$ cat src/rtl/rr_arbiter_8_if.sv
// rr_arbiter_8_if: handshake bundle between 8 sources, the arbiter and the
// downstream sink.
//   valid_i/last_i : per-source beat valid / last beat of packet
//   ready_o        : per-source ready (only the granted bit can be 1)
//   valid_o/ready_i: downstream stream handshake
//   select_o       : binary index of granted source (mux_8 select)
//   grant_o        : one-hot grant, zero when idle
//   busy_o         : grant currently held
// master = arbiter side, slave = sources/sink side.
interface rr_arbiter_8_if;
  logic [7:0] valid_i;
  logic [7:0] last_i;
  logic [7:0] ready_o;
  logic       valid_o;
  logic       ready_i;
  logic [2:0] select_o;
  logic [7:0] grant_o;
  logic       busy_o;

  modport master (
    input  valid_i, last_i, ready_i,
    output ready_o, valid_o, select_o, grant_o, busy_o
  );

  modport slave (
    output valid_i, last_i, ready_i,
    input  ready_o, valid_o, select_o, grant_o, busy_o
  );
endinterface

$ cat src/rtl/rr_arbiter_8.sv
// rr_arbiter_8: round-robin stream arbiter for 8 valid/ready sources, control
// stage in front of mux_8.
//   clk_i   : clock, rising edge
//   rst_n_i : asynchronous active-low reset
//   bus     : rr_arbiter_8_if.master (per-source valid/last/ready, downstream
//             valid/ready, select, one-hot grant, busy)
// PACKET_MODE=1 holds a grant until the granted source's last beat;
// PACKET_MODE=0 releases after every beat. MAX_BURST>0 caps beats per grant.
// Every release returns to IDLE for one cycle before the next grant.
module rr_arbiter_8 #(
  parameter bit PACKET_MODE = 1'b1,
  parameter int MAX_BURST   = 0
) (
  input  logic           clk_i,
  input  logic           rst_n_i,
  rr_arbiter_8_if.master bus
);

  localparam int BW = (MAX_BURST <= 0) ? 1 : $clog2(MAX_BURST + 1);
  localparam logic [BW-1:0] BURST_LAST = (MAX_BURST <= 0) ? '0 : BW'(MAX_BURST - 1);

  localparam logic [0:0] IDLE = 1'b0;
  localparam logic [0:0] BUSY = 1'b1;

  logic [0:0]    state;
  logic [2:0]    ptr;       // highest-priority index
  logic [2:0]    sel;
  logic [7:0]    gnt;
  logic [BW-1:0] beat_cnt;
  logic [2:0]    win;
  logic          beat, rel, burst_end;

  // Scan from furthest to nearest offset so the nearest valid source to ptr
  // is the last (winning) assignment.
  always_comb begin
    win = ptr;
    for (int k = 7; k >= 0; k--) begin
      if (bus.valid_i[ptr + 3'(k)]) win = ptr + 3'(k);
    end
  end

  // valid_o is built only from state and source valid, never from ready_i.
  assign bus.valid_o  = (state == BUSY) & bus.valid_i[sel];
  assign bus.ready_o  = gnt & {8{bus.ready_i}};
  assign bus.select_o = sel;
  assign bus.grant_o  = gnt;
  assign bus.busy_o   = (state == BUSY);

  assign beat      = bus.valid_o & bus.ready_i;
  assign burst_end = (MAX_BURST > 0) && (beat_cnt == BURST_LAST);
  assign rel       = beat & (!PACKET_MODE | bus.last_i[sel] | burst_end);

  always_ff @(posedge clk_i or negedge rst_n_i) begin
    if (!rst_n_i) begin
      state    <= IDLE;
      sel      <= '0;
      gnt      <= '0;
      ptr      <= '0;
      beat_cnt <= '0;
    end else begin
      case (state)
        IDLE: begin
          if (|bus.valid_i) begin
            sel      <= win;
            gnt      <= 8'b1 << win;
            beat_cnt <= '0;
            state    <= BUSY;
          end
        end
        default: begin
          if (rel) begin
            state    <= IDLE;
            gnt      <= '0;
            ptr      <= sel + 3'd1;
            beat_cnt <= '0;
          end else if (beat) begin
            beat_cnt <= beat_cnt + BW'(1);
          end
        end
      endcase
    end
  end

endmodule
$ cat src/flat_wrapper.sv
// flat-port wrapper written by rule: the top's interface ports become plain ports
module rr_arbiter_8_flat 
#(
  parameter bit PACKET_MODE = 1'b1,
  parameter int MAX_BURST   = 0
)
  (clk_i, rst_n_i, bus_valid_i, bus_last_i, bus_ready_i, bus_ready_o, bus_valid_o, bus_select_o, bus_grant_o, bus_busy_o);
  rr_arbiter_8_if bus_i ();
  input  logic clk_i;
  input  logic rst_n_i;
  input wire logic [$bits(bus_i.valid_i)-1:0] bus_valid_i;
  input wire logic [$bits(bus_i.last_i)-1:0] bus_last_i;
  input wire logic [$bits(bus_i.ready_i)-1:0] bus_ready_i;
  output wire logic [$bits(bus_i.ready_o)-1:0] bus_ready_o;
  output wire logic [$bits(bus_i.valid_o)-1:0] bus_valid_o;
  output wire logic [$bits(bus_i.select_o)-1:0] bus_select_o;
  output wire logic [$bits(bus_i.grant_o)-1:0] bus_grant_o;
  output wire logic [$bits(bus_i.busy_o)-1:0] bus_busy_o;
  assign bus_i.valid_i = bus_valid_i;
  assign bus_i.last_i = bus_last_i;
  assign bus_i.ready_i = bus_ready_i;
  assign bus_ready_o = bus_i.ready_o;
  assign bus_valid_o = bus_i.valid_o;
  assign bus_select_o = bus_i.select_o;
  assign bus_grant_o = bus_i.grant_o;
  assign bus_busy_o = bus_i.busy_o;
  rr_arbiter_8 #(.PACKET_MODE(PACKET_MODE), .MAX_BURST(MAX_BURST)) u_core (.clk_i(clk_i), .rst_n_i(rst_n_i), .bus(bus_i));
endmodule
$ cat config.mk
export PLATFORM = ihp-sg13g2
export DESIGN_NAME = rr_arbiter_8_flat
export DESIGN_NICKNAME = d
export VERILOG_FILES = /design/src/rtl/rr_arbiter_8_if.sv /design/src/rtl/rr_arbiter_8.sv /design/src/flat_wrapper.sv
export SDC_FILE = /design/constraint.sdc
export NUM_CORES = 1
export LEC_CHECK = 0
export ABC_AREA = 1
export BUFFER_PORTS_ARGS = -buffer_cell sg13g2_buf_2
export CAP_MARGIN = 20
export CORE_MARGIN = 20
export CORE_UTILIZATION = 56
export DETAILED_ROUTE_END_ITERATION = 8
export PLACE_DENSITY_LB_ADDON = 0.1
export SYNTH_ARGS = -nofsm -noshare
export SYNTH_HDL_FRONTEND = slang
export SYNTH_SLANG_ARGS = --single-unit
$ cat constraint.sdc
create_clock -name clk_i -period 1.7 [get_ports clk_i]
set_clock_uncertainty 0.15 [all_clocks]
set_input_delay 0.085 -clock clk_i [delete_from_list [all_inputs] [get_ports clk_i]]
set_output_delay 0.085 -clock clk_i [all_outputs]
set_load 0.01 [all_outputs]
==> qor.yml, run 1 <==
detailed_routing:
  via_per_inst: 5.46
  drt_wl_total_um: 6170
  detail-route-antenna-nets: 0
  routed-wl-metal4_um: 203
  wl_per_cell_um: 19.0
  metal2Wirelength_um: 3150
  drt-pass1-iter-count: 4
  drc: 0
  wl_metal3_um: 2810
  drtIter0Drc: 152
  highest_layer: "Metal4"
  vias: 1768
outcome:
  outcome: "complete, but fails checks"
  violations: "negative setup slack"
synth:
  ys.flop_type: "dfrbpq_1"
  ys_top_cells_by_count: "nand2_1 (84), nand3_1 (27), nor2_1 (27)"
  synthTopCellsByArea: "dfrbpq_1 (27%), nand2_1 (22%), nand3_1 (8.9%)"
  synth_area_um2: 2760
  yosys.area.top_type: "dfrbpq_1"
  netlist-cell-type-count: 21
  synth.avg_cell_area_um2: 11.1
  ys_seq_elements: 15
  synth.most_common_cell: "nand2_1"
  yosysSeqAreaShare_pct: 26.6
  synthCells: 249
  yosysWarnings: 1
  synth_top_area_share_pct: 26.6
  synth_nets: 268
finish:
  fillers: 233
  drive_above_1_share_pct: 30.6
  area_delta_synth_final_pct: 24.4
  multi_input_area_um2: 1820
  nNetsFinal: 344
  diodes: 0
  fin_util_pct: 76.8
  seq_area_um2: 738
placement:
  port-buffer-count: 39
  place_congestion: 0.543
  dpl.hpwl_um: 4800
global_route:
  grt_pass1_wl_um: 9410
  grt_max_degree: 9
  antenna_found_initial: 0
  track_usage_pct: 6.61
  grt_overflow: 0
  grt_pass1_vias: 1698
floorplanning:
  num_rows: 17
  num_io_pins: 40
  die_w_um: 110
  die-area_um2: 12100
  core_um2: 4470
  taps: 0
  die_h_um: 110
  start_util_pct: 61.7
timing:
  period_needed_ps: 1790
  hold_viol: 0
  tns_ps: -568
  rsz0062_at_grt: "yes"
  drv_fanout: 0
  tightest_slew_ps: 290
  setup_slack_ps: -88.4
  timing.final.crit_share_pct: 105
  slew_viol_final: 0
  maxSlewHeadroom_pct: 88.4
  setup_viol_count_final: 9
  fmax_mhz: 559
critical_path:
  cp_cell_sequence: "buf_1 -> nand2_2 -> inv_1 -> nor2_2 -> nand2_2 -> buf_1 -> nand3_1 -> nand2_1 -> nand2_1 -> nand3_1 -> nand2_2 -> nand2_2 -> nand3_1 -> nand2_2 -> nor2_2 -> nand3_1 -> nand2_1"
  r2r-end: "u_core.bus.grant_o[6]"
  r2r_cells: 17
  worst-path-buf-inv: 3
  start_kind: "flop"
  startpoint: "u_core.ptr[0]"
  end_kind: "flop"
  critPathSlowestCell: "dfrbpq_2"
  setup.worst_path.class: "flop to flop"
  worstSetupEndpoint: "u_core.bus.grant_o[6]"
  cp.arrival_ps: 1700
  cp_common_cell: "nand2_2"
  crit_required_ps: 1610
  crit_cells: 17
  r2r_setup_slack_ps: -90
  r2r-start: "u_core.ptr[0]"
  slowest_delay_ps: 230
  cp_top_family: "simple AND/OR/NAND/NOR gates"
  worstPathMaxFanout: 7
hold_path:
  hold_path_class: "primary input to asynchronous set/reset pin"
clock_network:
  cts.sinks: 15
  cts_root_buffer: "buf_4"
  h-tree-depth: 2
  clock_path_buffers: 2
  holdBufCountCts: 0
  cts_tree: "built"
  clk_latency_ps: 180
  path_clk_slew_ps: 30
  cts-buffers-inserted: 5
pwr:
  p_leak_nw: 82.4
  ir_drop_v: 0.0142
  powerDensity_nw_per_um2: 860
job:
  max_cap_violations: 0
per-stage QoR:
| step | setup slack [ps] | std cells | hold slack (ps) | instance area (µm²) | total power [W] |
|---|---|---|---|---|---|
| 2_1_floorplan | 164 | 249 | 32.0 | 2760 | 0.00205 |
| 3_3_place_gp | 9.90 | 307 | 142 | 3190 | 0.00246 |
| 3_5_place_dp | -62.0 | 307 | 150 | 3190 | 0.00250 |
| 4_1_cts | 4.64 | 313 | 3.55 | 3280 | 0.00271 |
| 5_1_grt | -231 | 324 | 3.29 | 3440 | 0.00321 |
| 6_report | -88.4 | 324 | 7.14 | 3440 | 0.00296 |
cells by family after synthesis:
kind of cell           synth area share [%]
AO/OA/AOI/OAI                          7.35
XOR/XNOR                               3.68
buffers and inverters                  9.86
flip-flops                             26.6
AND/OR/NAND/NOR                        52.5
cell type report:
class / instances / share of cell area, %
inverters: 25 / 4.17
repair buffers: 75 / 19.0
flip-flops and latches: 15 / 21.5
multi-input cells: 203 / 53.1
clock buffers: 5 / 2.11
clock inverters: 1 / 0.158
how the worst min path moves through the flow:
stage                                from               endpoint  slack, ps
floorplan                         rst_n_i      u_core.bus.busy_o         30
global placement    u_core.bus.grant_o[5]  u_core.bus.grant_o[5]        140
detailed placement  u_core.bus.grant_o[0]  u_core.bus.grant_o[0]        150
CTS                               rst_n_i  u_core.bus.grant_o[1]          4
global route                      rst_n_i  u_core.bus.grant_o[1]          3
finish                            rst_n_i  u_core.bus.grant_o[1]          7
per-layer routing:
metal	track usage (%)	up-vias
Metal1	-	943
Metal2	16.5	785
Metal3	10.7	40
Metal4	0	0
Metal5	0	-
power by group:
part | switching (W) | internal, W | total, W
clock network | 0.0000769 | 0.000109 | 0.000186
registers | 0.0000985 | 0.000642 | 0.000741
logic | 0.00122 | 0.000812 | 0.00203
total | 0.00139 | 0.00156 | 0.00296
placed cells by master (no fill, tap or decap), drive strengths merged, types with 2 or more instances in the layout:
cell     n
and3     2
nand2   95
nand3   27
dfrbpq  15
nor2b    3
xnor2    6
nand2b   7
a21oi   10
nor4     2
a22oi    3
inv     26
nor2    40
o21ai    7
buf     80
state kept, by name, summed over array words and instances (netlist names):
name / count
u_core.bus.busy_o: 1
u_core.bus.grant_o: 8
u_core.bus.select_o: 3
u_core.ptr: 3
repair_timing:
action | in CTS | in global routing
pin swaps | 0 | 23
resized for setup | 5 | 20
setup buffers | 0 | 11
endpoints found under the setup margin | 9 | 11
(Power assumes the default switching activity.)
==> inputs of run 2 (changes only) <==
--- a/config.mk
+++ b/config.mk
@@ -8,10 +8,11 @@
 export ABC_AREA = 1
 export BUFFER_PORTS_ARGS = -buffer_cell sg13g2_buf_2
 export CAP_MARGIN = 20
-export CORE_MARGIN = 20
+export CORE_MARGIN = 25
 export CORE_UTILIZATION = 56
 export DETAILED_ROUTE_END_ITERATION = 8
 export PLACE_DENSITY_LB_ADDON = 0.1
 export SYNTH_ARGS = -nofsm -noshare
 export SYNTH_HDL_FRONTEND = slang
 export SYNTH_SLANG_ARGS = --single-unit
+export TNS_END_PERCENT = 5
==> qor.yml, run 2 (synthesis results as in run 1) <==
detailed_routing:
  wl_metal3_um: 2470  # was 2810 µm
  wl_per_cell_um: 19.6  # was 19.0 µm
  vias: 1723  # was 1768
  drtIter0Drc: 137  # was 152
  drc: 0  # unchanged
  drt_wl_total_um: 6280  # was 6170 µm
  routed-wl-metal4_um: 137  # was 203 µm
  drt-pass1-iter-count: 4  # unchanged
  metal2Wirelength_um: 3670  # was 3150 µm
  via_per_inst: 5.38  # was 5.46
  detail-route-antenna-nets: 0  # unchanged
placement:
  port-buffer-count: 39  # unchanged
  dp_slack_ps: -75.2  # was -62.0 ps
  place_congestion: 0.484  # was 0.543
  dpl.hpwl_um: 5040  # was 4800 µm
  place_inst: 304  # was 307
  placed_cell_area_um2: 3150  # was 3190 µm²
global_route:
  grt_overflow: 0  # unchanged
  grt_max_degree: 9  # unchanged
  antenna_found_initial: 0  # unchanged
  grt_pass1_vias: 1698  # unchanged
  grt_pass1_wl_um: 9820  # was 9410 µm
  track_usage_pct: 5.93  # was 6.61%
timing:
  timing.final.crit_share_pct: 98.0  # was 105%
  rsz0062_at_grt: "yes"  # unchanged
  setup_slack_ps: 34.6  # was -88.4 ps
  hold_viol: 0  # unchanged
  period_needed_ps: 1670  # was 1790 ps
  slew_viol_final: 0  # unchanged
  drv_fanout: 0  # unchanged
  tightest_slew_ps: 272  # was 290 ps
  setup_viol_count_final: 0  # was 9
  fmax_mhz: 600  # was 559 MHz
  maxSlewHeadroom_pct: 89.1  # was 88.4%
clock_network:
  cts_tree: "built"  # unchanged
  cts-buffers-inserted: 5  # unchanged
  clk_latency_ps: 180  # about the same
  clock_path_buffers: 2  # unchanged
  cts.sinks: 15  # unchanged
  holdBufCountCts: 0  # unchanged
  h-tree-depth: 2  # unchanged
  path_clk_slew_ps: 40  # was 30 ps
  cts_root_buffer: "buf_4"  # unchanged
outcome:
  outcome: "completed"  # was complete, but fails checks
finish:
  multi_input_area_um2: 1860  # was 1820 µm²
  seq_area_um2: 738  # unchanged
  fillers: 282  # was 233
  fin_util_pct: 72.8  # was 76.8%
  layout_common_cells: "nand2_1 (63), buf_2 (41), nand2_2 (32)"  # was nand2_1 (71), buf_2 (42), buf_1 (31)
  area_delta_synth_final_pct: 24.8  # was 24.4%
  drive_above_1_share_pct: 33.8  # was 30.6%
  finalInstanceArea_um2: 3450  # was 3440 µm²
  final_common_cell: "nand2_1"  # unchanged
  nNetsFinal: 340  # was 344
  largest_register_ffs: 8  # unchanged
  final_cells: 320  # was 324
  diodes: 0  # unchanged
critical_path:
  cp_top_family: "simple AND/OR/NAND/NOR gates"  # unchanged
  worst-path-buf-inv: 2  # was 3
  crit_required_ps: 1610  # about the same
  slowest_delay_ps: 230  # about the same
  r2r-start: "u_core.ptr[0]"  # unchanged
  startpoint: "u_core.ptr[0]"  # unchanged
  worstPathMaxFanout: 6  # was 7
  start_kind: "flop"  # unchanged
  critPathSlowestCell: "dfrbpq_2"  # unchanged
  end_kind: "flop"  # unchanged
  cp.arrival_ps: 1580  # was 1700 ps
  r2r_cells: 16  # was 17
  crit_cells: 16  # was 17
  setup.worst_path.class: "flop to flop"  # unchanged
  cp_cell_sequence: "nand2_2 -> inv_1 -> nor2_2 -> nand2_2 -> nand2_2 -> nor2_2 -> nor2_2 -> nand2_1 -> nor2_2 -> nand2_2 -> nand3_1 -> buf_4 -> nand2_2 -> nor2_2 -> nand3_1 -> nand2_1"  # was buf_1 -> nand2_2 -> inv_1 -> nor2_2 -> nand2_2 -> buf_1 -> nand3_1 -> nand2_1 -> nand2_1 -> nand3_1 -> nand2_2 -> nand2_2 -> nand3_1 -> nand2_2 -> nor2_2 -> nand3_1 -> nand2_1
job:
  max_cap_violations: 0  # unchanged
floorplanning:
  num_rows: 18  # was 17
  core_um2: 4740  # was 4470 µm²
  taps: 0  # unchanged
  num_io_pins: 40  # unchanged
  die_h_um: 120  # was 110 µm
  die-area_um2: 14500  # was 12100 µm²
  die_w_um: 120  # was 110 µm
  start_util_pct: 58.3  # was 61.7%
pwr:
  p_leak_nw: 93.2  # was 82.4 nW
  powerDensity_nw_per_um2: 853  # was 860 nW/µm²
  ir_drop_v: 0.0109  # was 0.0142 V
  p_total_w: 0.00294  # was 0.00296 W
hold_path:
  hold_path_class: "primary input to asynchronous set/reset pin"  # unchanged
## run 2: cell types whose count changed in the layout (fill, tap and decap cells not counted), moves of 3 or more
| cell | previous run | this run |
|---|---|---|
| nand2_1 | 71 | 63 |
| nand2_2 | 24 | 32 |
| buf_1 | 31 | 27 |
| nor2_1 | 22 | 19 |
| nor2_2 | 18 | 21 |
## run 2: where the power goes
group / internal, W / switching, W / total, W
clock: 0.000109 / 0.0000843 / 0.000194
sequential: 0.000642 / 0.0000966 / 0.000738
combinational: 0.000800 / 0.00121 / 0.00201
## run 2: repair_timing
| action | 4_1_cts | 5_1_grt |
|---|---|---|
| setup buffers | 3 | 7 |
| endpoints found under the setup margin | 8 | 11 |
| pin swaps | 2 | 26 |
| resized for setup | 3 | 33 |
## run 2: final timing paths
path / to / slack, ps
setup / recovery: u_core.bus.grant_o[7] / 30
max in group asynchronous: u_core.ptr[2] / 1090
min in group clk_i: u_core.bus.busy_o / 50
setup reg to reg: u_core.bus.grant_o[7] / 30
hold reg to reg: u_core.bus.grant_o[1] / 160
hold / removal: u_core.bus.grant_o[1] / 6
## run 2: cell type report
class / count / area share [%]
clock buffer: 5 / 2.11
multi-input combinational: 203 / 53.9
sequential: 15 / 21.4
clock inverter: 1 / 0.158
inverter: 25 / 4.11
timing repair buffer: 71 / 18.3
## run 2: per-stage QoR
step | hold WS [ps] | setup TNS, ps
after floorplan | 32.0 | 0
after global placement | 146 | -129
after detailed placement | 146 | -495
after CTS | 3.24 | 0
after global routing | 8.96 | -767
final | 6.17 | 0
## run 2: metal layers
metal,share of wire (%),track usage (%)
Metal2,58,16.0
Metal3,39,8.62
Metal4,2.2,0
Metal5,0,0
==> inputs of run 3 (changes only) <==
--- a/config.mk
+++ b/config.mk
@@ -12,6 +12,7 @@
 export CORE_UTILIZATION = 56
 export DETAILED_ROUTE_END_ITERATION = 8
 export PLACE_DENSITY_LB_ADDON = 0.1
+export SETUP_SLACK_MARGIN = 0.5
 export SYNTH_ARGS = -nofsm -noshare
 export SYNTH_HDL_FRONTEND = slang
 export SYNTH_SLANG_ARGS = --single-unit
==> qor.yml, run 3 (synthesis results as in run 1) <==
outcome:
  outcome: "complete, but fails checks"  # was completed
  violations: "negative setup slack"
detailed_routing:
  wl_per_cell_um: 19.4  # was 19.6 µm
  detail-route-antenna-nets: 0  # unchanged
  drt_wl_total_um: 6340  # was 6280 µm
  vias: 1705  # was 1723
  drt-pass1-iter-count: 4  # unchanged
  drtIter0Drc: 78  # was 137
  wl_metal3_um: 2600  # was 2470 µm
  via_per_inst: 5.21  # was 5.38
  drc: 0  # unchanged
  routed-wl-metal4_um: 100  # was 137 µm
  metal2Wirelength_um: 3640  # was 3670 µm
critical_path:
  critPathSlowestCell: "dfrbpq_2"  # unchanged
  start_kind: "flop"  # unchanged
  worst-path-buf-inv: 4  # was 2
  cp_top_family: "simple AND/OR/NAND/NOR gates"  # unchanged
  worstPathMaxFanout: 6  # unchanged
  setup.worst_path.class: "flop to flop"  # unchanged
  crit_required_ps: 1610  # about the same
  cp.arrival_ps: 1640  # was 1580 ps
  end_kind: "flop"  # unchanged
  slowest_delay_ps: 230  # about the same
  cp_cell_sequence: "buf_8 -> nor2_2 -> xnor2_1 -> buf_1 -> nor2_2 -> nor2_2 -> nand2_2 -> nor2_2 -> nand2_2 -> nand2_2 -> nand3_1 -> buf_1 -> buf_1 -> nand3_1 -> o21ai_1"  # was nand2_2 -> inv_1 -> nor2_2 -> nand2_2 -> nand2_2 -> nor2_2 -> nor2_2 -> nand2_1 -> nor2_2 -> nand2_2 -> nand3_1 -> buf_4 -> nand2_2 -> nor2_2 -> nand3_1 -> nand2_1
  cp_common_cell: "nor2_2"
finish:
  layout_common_cells: "nand2_1 (67), buf_2 (43), buf_1 (32)"  # was nand2_1 (63), buf_2 (41), nand2_2 (32)
  final_common_cell: "nand2_1"  # unchanged
  fillers: 256  # was 282
  area_delta_synth_final_pct: 26.8  # was 24.8%
  nNetsFinal: 345  # was 340
  diodes: 0  # unchanged
  largest_register_ffs: 8  # unchanged
  drive_above_1_share_pct: 33.6  # was 33.8%
clock_network:
  cts.sinks: 15  # unchanged
  clk_latency_ps: 180  # about the same
  cts_root_buffer: "buf_4"  # unchanged
  cts_tree: "built"  # unchanged
  h-tree-depth: 2  # unchanged
  cts-buffers-inserted: 5  # unchanged
  path_clk_slew_ps: 40  # about the same
  clock_path_buffers: 2  # unchanged
timing:
  fmax_mhz: 578  # was 600 MHz
  drv_fanout: 0  # unchanged
  tightest_slew_ps: 294  # was 272 ps
  rsz0062_at_grt: "yes"  # unchanged
  hold_viol: 0  # unchanged
  period_needed_ps: 1730  # was 1670 ps
  setup_viol_count_final: 6  # was 0
  maxSlewHeadroom_pct: 88.3  # was 89.1%
  slew_viol_final: 0  # unchanged
  timing.final.crit_share_pct: 102  # was 98.0%
  hold_ws_ps: 58.3  # was 6.17 ps
  setup_slack_ps: -30.5  # was 34.6 ps
pwr:
  p_total_w: 0.00301  # was 0.00294 W
  powerDensity_nw_per_um2: 861  # was 853 nW/µm²
  ir_drop_v: 0.0118  # was 0.0109 V
  p_leak_nw: 94.6  # was 93.2 nW
global_route:
  antenna_found_initial: 0  # unchanged
  grt_max_degree: 9  # unchanged
  track_usage_pct: 5.95  # was 5.93%
  grt_pass1_vias: 1660  # was 1698
  grt_overflow: 0  # unchanged
  grt_pass1_wl_um: 9710  # was 9820 µm
floorplanning:
  die_h_um: 120  # unchanged
  core_um2: 4740  # unchanged
  die-area_um2: 14500  # unchanged
  num_rows: 18  # unchanged
  start_util_pct: 58.3  # unchanged
  num_io_pins: 40  # unchanged
  taps: 0  # unchanged
  die_w_um: 120  # unchanged
hold_path:
  hold_path_class: "primary input to flop"  # was primary input to asynchronous set/reset pin
placement:
  port-buffer-count: 39  # unchanged
  place_congestion: 0.470  # was 0.484
  dpl.hpwl_um: 4830  # was 5040 µm
job:
  max_cap_violations: 0  # unchanged
[run 3: report_power, final]
| group | switching, W | internal, W | total (W) |
|---|---|---|---|
| Clock | 0.0000927 | 0.000123 | 0.000215 |
| Combinational | 0.00122 | 0.000836 | 0.00205 |
| Sequential | 0.000101 | 0.000644 | 0.000745 |
| Total | 0.00141 | 0.00160 | 0.00301 |
[run 3: cell type report]
| type | count | area (µm²) | share of cell area (%) |
|---|---|---|---|
| Clock buffer | 7 | 87.1 | 2.49 |
| Clock inverter | 1 | 5.44 | 0.155 |
| Inverter | 25 | 145 | 4.15 |
| Multi-Input combinational cell | 203 | 1850 | 52.9 |
| Sequential cell | 15 | 740 | 21.1 |
| Timing Repair Buffer | 76 | 671 | 19.2 |
[run 3: path summary, 6_finish.rpt]
| check | startpoint | to | slack, ps | cells past startpoint |
|---|---|---|---|---|
| min in group asynchronous | rst_n_i | u_core.bus.select_o[2] | 360 | 2 |
| setup reg to reg | u_core.ptr[0] | u_core.bus.select_o[1] | -30 | 15 |
| hold / removal | bus_ready_i | u_core.bus.busy_o | 60 | 3 |
| setup / recovery | u_core.ptr[0] | u_core.bus.select_o[1] | -30 | 15 |
| hold reg to reg | u_core.bus.grant_o[4] | u_core.bus.grant_o[4] | 160 | 2 |
| max in group asynchronous | rst_n_i | u_core.bus.grant_o[4] | 730 | 3 |
[run 3: per-layer routing]
metal / up-vias / global-route usage, % / share of wire [%]
Metal1: 945 / - / -
Metal2: 745 / 15.3 / 57
Metal3: 15 / 9.23 / 41
Metal4: 0 / 0 / 1.6
Metal5: - / 0 / 0
[run 3: repair_timing]
item	CTS	global route
endpoints found under the setup margin	15	16
gates resized for setup	7	27
hold endpoints to repair	5	0
hold buffers	1	0
pin swaps	11	24
setup buffers	5	9
[run 3: worst register-to-register path: cells and delay by family, from the launching register on]
family | cells | stage delay, ps
compound gates | 1 | 50
xor+xnor | 1 | 140
buf+inv | 4 | 400
flops | 1 | 230
simple gates | 9 | 640
[run 3: per-stage QoR]
| step | TNS, ps | util, % | setup WS, ps | cell area, µm² | instances |
|---|---|---|---|---|---|
| after floorplan | 0 | - | 214 | 2770 | 249 |
| after global placement | -4.96 | 66.6 | -4.96 | 3150 | 304 |
| after detailed placement | 0 | 66.6 | 13.0 | 3150 | 304 |
| after CTS | 0 | 70.2 | 47.2 | 3330 | 318 |
| after global routing | -1280 | 73.9 | -167 | 3500 | 327 |
| final | -93.7 | 73.9 | -30.5 | 3500 | 327 |
